==> config.mk <==
export PLATFORM = ihp-sg13g2
export DESIGN_NAME = pi_thm_ctrl
export DESIGN_NICKNAME = d
export VERILOG_FILES = /design/src/rtl/pi_thm_ctrl.sv
export SDC_FILE = /design/constraint.sdc
export NUM_CORES = 1
export LEC_CHECK = 0
export BUFFER_PORTS_ARGS = -buffer_cell sg13g2_buf_2
export CAP_MARGIN = 20
export CORE_MARGIN = 25
export CORE_UTILIZATION = 60
export CTS_BUF_LIST = sg13g2_buf_2
export DETAILED_ROUTE_END_ITERATION = 6
export GPL_ROUTABILITY_DRIVEN = 0
export PLACE_DENSITY = 0.85
export SYNTH_ARGS = -nofsm -noshare
export SYNTH_HDL_FRONTEND = slang
export SYNTH_SLANG_ARGS = --single-unit
==> constraint.sdc <==
create_clock -name clk -period 4.1 [get_ports clk]
set_input_delay 0.205 -clock clk [delete_from_list [all_inputs] [get_ports clk]]
set_output_delay 0.205 -clock clk [all_outputs]
set_load 0.02 [all_outputs]
==> src/rtl/pi_thm_ctrl.sv <==
// pi_thm_ctrl: drives the phase blender's thermometer select.
// A binary blend code is accepted over a valid/ready handshake and the
// thermometer word is walked toward it one leg at a time, with a settle
// gap after every step, so the blended phase never jumps by more than
// one LSB. All outputs come straight from flops.
module pi_thm_ctrl #(
  parameter int NTHM       = 16,
  parameter int CODE_W     = 5,
  parameter int SETTLE_CYC = 3,
  parameter int INIT_CODE  = 0
) (
  input  logic              clk,
  input  logic              rst,
  input  logic [CODE_W-1:0] code_in,
  input  logic              code_valid,
  output logic              code_ready,
  output logic [NTHM-1:0]   thm_sel_bld,
  output logic [CODE_W-1:0] cur_code,
  output logic              busy,
  output logic              done,
  output logic              sat
);

  // Settle counter only needs to hold SETTLE_CYC; keep at least one bit.
  localparam int CNT_W = (SETTLE_CYC < 2) ? 1 : $clog2(SETTLE_CYC + 1);

  localparam logic [CODE_W-1:0] C_MAX    = CODE_W'(NTHM);
  localparam logic [CODE_W-1:0] C_INIT   = CODE_W'(INIT_CODE);
  localparam logic [CODE_W-1:0] C_ONE    = CODE_W'(1);
  localparam logic [CNT_W-1:0]  CNT_LOAD = CNT_W'(SETTLE_CYC);
  localparam logic [CNT_W-1:0]  CNT_ONE  = CNT_W'(1);
  localparam logic [CNT_W-1:0]  CNT_ZERO = {CNT_W{1'b0}};

  typedef enum logic [1:0] {
    ST_IDLE   = 2'd0,
    ST_STEP   = 2'd1,
    ST_SETTLE = 2'd2
  } state_t;

  // Thermometer encoding: bit i is set when code > i (unsigned, CODE_W wide).
  function automatic logic [NTHM-1:0] f_therm(input logic [CODE_W-1:0] code);
    logic [NTHM-1:0] t;
    t = {NTHM{1'b0}};
    for (int i = 0; i < NTHM; i++) begin
      t[i] = (code > CODE_W'(i));
    end
    return t;
  endfunction

  state_t              r_state;
  logic [CODE_W-1:0]   r_target;
  logic [CODE_W-1:0]   r_cur_code;
  logic [NTHM-1:0]     r_thm;
  logic [CNT_W-1:0]    r_cnt;
  logic                r_ready;
  logic                r_busy;
  logic                r_done;
  logic                r_sat;

  logic                w_accept;
  logic                w_clamp;
  logic [CODE_W-1:0]   w_req_tgt;
  logic                w_up;
  logic [CODE_W-1:0]   w_step_code;
  logic [NTHM-1:0]     w_step_thm;

  // Handshake completes only while idle, since r_ready is set only there.
  assign w_accept    = code_valid & r_ready;
  assign w_clamp     = (code_in > C_MAX);
  assign w_req_tgt   = w_clamp ? C_MAX : code_in;
  assign w_up        = (r_target > r_cur_code);
  assign w_step_code = w_up ? (r_cur_code + C_ONE) : (r_cur_code - C_ONE);
  // A thermometer word moves by one leg with a shift: shifting left with a
  // 1 fills bit cur_code, shifting right with a 0 clears bit cur_code-1.
  assign w_step_thm  = w_up ? {r_thm[NTHM-2:0], 1'b1} : {1'b0, r_thm[NTHM-1:1]};

  // Walk controller: handshake, single-leg steps, settle gaps and flags.
  always_ff @(posedge clk) begin
    if (rst) begin
      r_state    <= ST_IDLE;
      r_target   <= C_INIT;
      r_cur_code <= C_INIT;
      r_thm      <= f_therm(C_INIT);
      r_cnt      <= CNT_ZERO;
      r_ready    <= 1'b1;
      r_busy     <= 1'b0;
      r_done     <= 1'b0;
      r_sat      <= 1'b0;
    end else begin
      r_done <= 1'b0;
      case (r_state)
        ST_IDLE: begin
          if (w_accept) begin
            r_target <= w_req_tgt;
            if (w_clamp) begin
              r_sat <= 1'b1;
            end
            if (w_req_tgt == r_cur_code) begin
              // Already there: no step, just acknowledge completion.
              r_done <= 1'b1;
            end else begin
              r_state <= ST_STEP;
              r_ready <= 1'b0;
              r_busy  <= 1'b1;
            end
          end
        end
        ST_STEP: begin
          r_cur_code <= w_step_code;
          r_thm      <= w_step_thm;
          if (SETTLE_CYC > 0) begin
            r_cnt   <= CNT_LOAD;
            r_state <= ST_SETTLE;
          end else if (w_step_code == r_target) begin
            r_state <= ST_IDLE;
            r_ready <= 1'b1;
            r_busy  <= 1'b0;
            r_done  <= 1'b1;
          end else begin
            r_state <= ST_STEP;
          end
        end
        ST_SETTLE: begin
          r_cnt <= r_cnt - CNT_ONE;
          if (r_cnt == CNT_ONE) begin
            if (r_cur_code == r_target) begin
              r_state <= ST_IDLE;
              r_ready <= 1'b1;
              r_busy  <= 1'b0;
              r_done  <= 1'b1;
            end else begin
              r_state <= ST_STEP;
            end
          end
        end
        default: begin
          r_state <= ST_IDLE;
          r_ready <= 1'b1;
          r_busy  <= 1'b0;
        end
      endcase
    end
  end

  assign code_ready  = r_ready;
  assign thm_sel_bld = r_thm;
  assign cur_code    = r_cur_code;
  assign busy        = r_busy;
  assign done        = r_done;
  assign sat         = r_sat;

endmodule

==> flow_metrics.py, run 1 <==
metrics = {
    "timing": {
        "grt_setup_unrepaired": "no",
        "post-route-period-util_pct": 40.1,
        "slew_headroom_pct": 85.4,
        "fmax_mhz": 609,
        "final_hold_viol_count": 0,
        "drv_fanout": 0,
        "slew_viol_final": 0,
        "tns_ns": 0,
        "setup_viol": 0,
        "fin_skew_ns": 0.0111,
        "setup_ws_ns": 2.46,
        "tightest_slew_ns": 0.367,
        "fin_crit_ns": 1.64,
    },
    "die": {
        "start_util_pct": 61.8,
        "die_w_um": 127,
        "nWellTaps": 0,
        "die_h_um": 127,
        "rows": 20,
        "core_mm2": 0.00581,
        "pin_count": 33,
        "dieArea_mm2": 0.0162,
    },
    "drt": {
        "drc_errors": 0,
        "wl_metal3_um": 2720,
        "vias": 1718,
        "vias_per_cell": 5.54,
        "wl_metal2_um": 3480,
        "ant_nets": 0,
        "drt_pass1_iterations": 4,
        "wl_um": 6420,
        "wl_per_cell_um": 20.7,
        "route.metal4.wl_um": 224,
        "drt_iter0_drc": 103,
    },
    "clocking": {
        "cts_made_buffers": 9,
        "clk_path_buf_depth": 2,
        "cts.clk_slew.worst_paths_ns": 0.06,
        "holdBufCountCts": 0,
        "cts.sinks": 34,
        "cts-root-buf": "buf_2",
        "tritoncts": "built",
        "clk_latency_ns": 0.25,
        "h-tree-depth": 3,
        "cts_resized": 0,
        "post_cts.repair.setup_buffers": 0,
    },
    "power_and_ir_drop": {
        "power_per_cell_area_mw_per_mm2": 234,
        "irDropWorstVdd_mv": 3.30,
        "leakagePower_uw": 0.118,
    },
    "layout": {
        "area_growth_pct": 17.2,
        "nNetsFinal": 314,
        "antenna_cells": 0,
        "instances_no_fill": 310,
        "drive_above_1_share_pct": 14.5,
    },
    "run": {
        "max-cap-violations": 0,
    },
    "worst_hold_path": {
        "min_path_type": "input pin to register",
    },
    "global_route": {
        "grt_max_degree": 9,
        "grt_antenna_before_repair": 0,
        "grtUsageTotal_pct": 5.76,
        "grt_pass1_vias": 1762,
        "grt_overflow": 0,
        "grt_pass1_wl_um": 10400,
    },
    "synthesis": {
        "post-synth-top-count-cell": "dfrbpq_1",
        "avgSynthCellArea_um2": 15.9,
        "synthFlopType": "dfrbpq_1",
        "synthCells": 226,
        "synthTopCellsByCount": "34 x dfrbpq_1, 23 x a21oi_1, 23 x inv_1, 22 x mux2_1, 22 x o21ai_1",
        "synth_area_leaders": "dfrbpq_1 46%, mux2_1 11%, a21oi_1 5.8%",
        "synth_top_area_share_pct": 46.4,
        "synth_cell_types": 31,
        "yosysWarnings": 1,
        "synth_area_mm2": 0.00359,
        "yosysTopAreaCell": "dfrbpq_1",
        "yosys_register_bits": 34,
        "seq_area_frac_synth_pct": 46.4,
    },
    "placed_design": {
        "place_ws_ns": 2.47,
        "placed_cells": 295,
        "dpl.hpwl_um": 5080,
        "numPortBuffers": 32,
    },
    "worst_setup_path": {
        "worstSetupStartpointType": "register",
        "critPathRequiredTime_ns": 4.23,
        "crit_path_max_fanout": 8,
        "cp-end-kind": "register",
        "crit_type": "register to register",
        "critPathArrivalTime_ns": 1.78,
    },
    "status": {
        "status": "complete, no violations",
    },
}
-- power by group --
group | total [µW] | switching [µW] | internal [µW]
sequential | 536 | 26.3 | 509
combinational | 324 | 161 | 163
clock | 127 | 79.4 | 47.5
-- sequential cells by signal, summed over array words and instances, names as in the netlist --
register,count
r_target,5
r_state,2
code_ready,1
cur_code,5
r_cnt,2
done,1
busy,1
thm_sel_bld,16
sat,1
-- final timing paths --
kind	end	slack (ns)	cells past startpoint	from
max	cur_code[3]	2.46	7	cur_code[3]
min	r_target[4]	0.16	3	code_in[4]
max reg2reg	cur_code[3]	2.46	7	cur_code[3]
min reg2reg	sat	0.31	2	sat
-- cell usage in the layout, fill, tap and decap left out, types with 3 or more instances in the layout --
master and instances:
buf_2 41, dfrbpq_1 34, tiehi 34, inv_1 29, a21oi_1 23, o21ai_1 22
mux2_1 22, nor2_1 18, nand2_1 17, buf_1 15, nor2b_1 9, nand3_1 8
nand2b_1 7, xor2_1 4, a22oi_1 3, nor3_1 3, nor4_1 3
-- stage by stage --
stage,total power (µW),utilization [%],area [µm²],hold WS (ns)
4_1_cts,992,72.5,4210,0.149
5_1_grt,1040,72.5,4210,0.130
3_5_place_dp,866,70.5,4090,0.297
3_3_place_gp,860,70.5,4090,0.293
6_report,986,72.5,4210,0.160
2_1_floorplan,818,-,3830,0.284
-- cell families after synthesis --
family / Yosys count / share of synthesized area, %
AND/OR/NAND/NOR: 78 / 19.2
AO/OA/AOI/OAI: 51 / 13.4
flip-flops: 34 / 46.4
buffers and inverters: 34 / 7.28
multiplexers: 22 / 11.1
XOR/XNOR: 6 / 2.43
other: 1 / 0.202
-- layer usage --
layer | track usage, % | share of wire (%)
Metal3 | 8.63 | 42
Metal2 | 15.1 | 54
Metal4 | 0.116 | 3.5
Metal5 | 0 | 0
-- area by class of cell --
type / count / area [µm²]
clock inverter: 6 / 32.7
tie: 34 / 247
clock buffer: 9 / 81.6
fill: 279 / 1600
inverter: 23 / 125
multi-input combinational: 157 / 1660
sequential: 34 / 1670
timing repair buffer: 47 / 399
-- worst max-delay path, cell delays in order, from the launching register on --
cell	delay, ns
dfrbpq_1	0.23
xor2_1	0.13
nor4_2	0.13
nand4_1	0.22
nand4_1	0.22
buf_1	0.24
mux2_1	0.22
mux2_1	0.14
No activity file was read; power rests on OpenSTA's default activity.
==> run 2: changes to the inputs <==
- ABC_AREA: not set -> 1
- CORE_UTILIZATION: 60 -> 58
- PLACE_DENSITY: 0.85 -> 0.83
- clock period: 4.1 -> 1.7 ns (I/O delays scaled with it)
==> run 2 against run 1 <==
- count of clock-buffer cells in the layout unchanged
- register-to-register slack got worse by 2.2 ns
- cell area is 3.4% lower
- non-clock buffer count fell by 2
- power rose to 3.6 times the previous value
- die area is 1.4% lower
- critical path type unchanged
==> flow_metrics.py, run 2 <==
metrics = {
    "die": {
        "dieArea_mm2": 0.0160,
        "start_util_pct": 62.2,
        "die_w_um": 126,
        "die_h_um": 126,
        "rows": 19,
        "nWellTaps": 0,
        "core_mm2": 0.00545,
        "pin_count": 33,
    },
    "global_route": {
        "metal2_usage_pct": 14.3,
        "use_metal4_pct": 0,
        "grt_pass1_wl_um": 9940,
        "grt_antenna_before_repair": 0,
        "grtUsageTotal_pct": 5.48,
        "grt_pass1_vias": 1738,
        "gr-max-usage-layer": "Metal2",
        "grt_overflow": 0,
        "grtUsagemetal3_pct": 8.33,
        "grt_max_degree": 9,
    },
    "timing": {
        "hold_ws_ns": 0.0306,
        "fmax_mhz": 699,
        "slew_headroom_pct": 87.8,
        "fin_crit_ns": 1.43,
        "fin_skew_ns": 0.00990,
        "post-route-period-util_pct": 84.1,
        "tightest_slew_ns": 0.306,
        "slew_viol_final": 0,
        "final_hold_viol_count": 0,
        "setup_viol": 0,
        "drv_fanout": 0,
        "tns_ns": 0,
        "grt_setup_unrepaired": "no",
    },
    "synthesis": {
        "avgSynthCellArea_um2": 14.5,
        "seq_area_frac_synth_pct": 49.1,
        "post-synth-top-count-cell": "a21oi_1",
        "yosysTopAreaCell": "dfrbpq_1",
        "synth_area_leaders": "dfrbpq_1 49%, a21oi_1 13%, nand2_1 8.4%",
        "yosysWarnings": 1,
        "synthCells": 234,
        "synth_cell_types": 24,
        "synthFlopType": "dfrbpq_1",
        "synth_area_mm2": 0.00339,
        "yosys_register_bits": 34,
        "synthTopCellsByCount": "50 x a21oi_1, 39 x nand2_1, 34 x dfrbpq_1, 26 x o21ai_1, 16 x inv_1",
        "synth_top_area_share_pct": 49.1,
    },
    "worst_setup_path": {
        "worstSetupStartpointType": "register",
        "critPathRequiredTime_ns": 1.82,
        "crit_type": "register to register",
        "critPathArrivalTime_ns": 1.55,
        "crit_path_max_fanout": 8,
        "cp-end-kind": "register",
    },
    "clocking": {
        "cts-root-buf": "buf_2",
        "cts.sinks": 34,
        "tritoncts": "built",
        "clk_latency_ns": 0.24,
        "h-tree-depth": 3,
        "holdBufCountCts": 0,
        "cts_made_buffers": 9,
        "post_cts.repair.setup_buffers": 0,
        "cts_resized": 0,
        "cts.clk_slew.worst_paths_ns": 0.06,
        "clk_path_buf_depth": 2,
    },
    "drt": {
        "vias": 1679,
        "wl_um": 6180,
        "drc_errors": 0,
        "drt_iter0_drc": 78,
        "ant_nets": 0,
        "drt_pass1_iterations": 4,
        "wl_per_cell_um": 19.4,
        "vias_per_cell": 5.28,
    },
    "power_and_ir_drop": {
        "total_power_uw": 3530,
        "power_per_cell_area_mw_per_mm2": 870,
        "p_sw_uw": 1360,
        "irDropWorstVdd_mv": 10.5,
        "switching_share_pct": 38.6,
        "pwr-share-comb_pct": 45.6,
        "internal_power_uw": 2170,
        "pwr-share-clk_pct": 8.3,
        "seq_power_share_pct": 46.0,
        "leakagePower_uw": 0.104,
    },
    "layout": {
        "largest_reg_flops": 16,
        "final_common_cell": "a21oi_1",
        "nNetsFinal": 322,
        "antenna_cells": 0,
        "mostFrequentLayoutCells": "50 x a21oi_1, 42 x buf_2, 39 x nand2_1",
        "area_growth_pct": 19.9,
        "drive_above_1_share_pct": 16.4,
        "instances_no_fill": 318,
    },
    "placed_design": {
        "placed_cells": 303,
        "numPortBuffers": 32,
        "dpl.hpwl_um": 4990,
    },
    "status": {
        "status": "complete, no violations",
    },
    "run": {
        "max-cap-violations": 0,
    },
    "worst_hold_path": {
        "min_path_type": "input pin to register",
    },
}
run 2: path summary, 6_finish.rpt:
kind                from              to  slack, ns  depth (start not counted)
max reg2reg  cur_code[3]  thm_sel_bld[5]       0.27                         11
max          cur_code[3]  thm_sel_bld[5]       0.27                         11
min reg2reg          sat             sat       0.31                          2
min                  rst            busy       0.03                          2
run 2: metrics by stage:
step           utilization [%]  setup slack, ns  area [µm²]
4_1_cts                   74.6            0.254        4060
5_1_grt                   74.6            0.100        4060
3_3_place_gp              72.5            0.256        3950
2_1_floorplan                -            0.414        3630
6_report                  74.6            0.270        4060
3_5_place_dp              72.5            0.271        3950
run 2: routing by layer:
metal / vias to the layer above / wire length [µm]
Metal5: - / 0
Metal4: 0 / 46
Metal3: 15 / 2650
Metal2: 731 / 3480
Metal1: 933 / -
run 2: cell type report:
class | count | area [µm²]
repair buffers | 45 | 386
tie cells | 34 | 247
fillers | 266 | 1380
flip-flops and latches | 34 | 1670
clock inverters | 6 | 32.7
multi-input cells | 171 | 1540
clock buffers | 9 | 81.6
inverters | 19 | 112
run 2: power by group through the flow:
stage               Sequential (µW)  Combinational, µW  Clock [µW]
finish                         1630               1610         293
global placement               1640               1590           0
global route                   1660               1800         343
floorplan                      1710               1070           0
detailed placement             1650               1610           0
CTS                            1630               1610         302
run 2: cells by family after synthesis:
logic type             share of synthesized area (%)
buffers and inverters                           5.30
AND/OR/NAND/NOR                                 20.3
AO/OA/AOI/OAI                                   21.6
flip-flops                                      49.1
XOR/XNOR                                        3.43
other                                          0.214
run 2: critical path, cell delays in order (launching register included):
cell and delay [ns]:
dfrbpq_1 0.29, xnor2_1 0.14, nand2_1 0.08, nor2_2 0.08
nand2_1 0.07, nand2_2 0.05, nand2_2 0.09, inv_4 0.05
buf_1 0.15, buf_2 0.17, nand2_1 0.07, a21oi_1 0.08
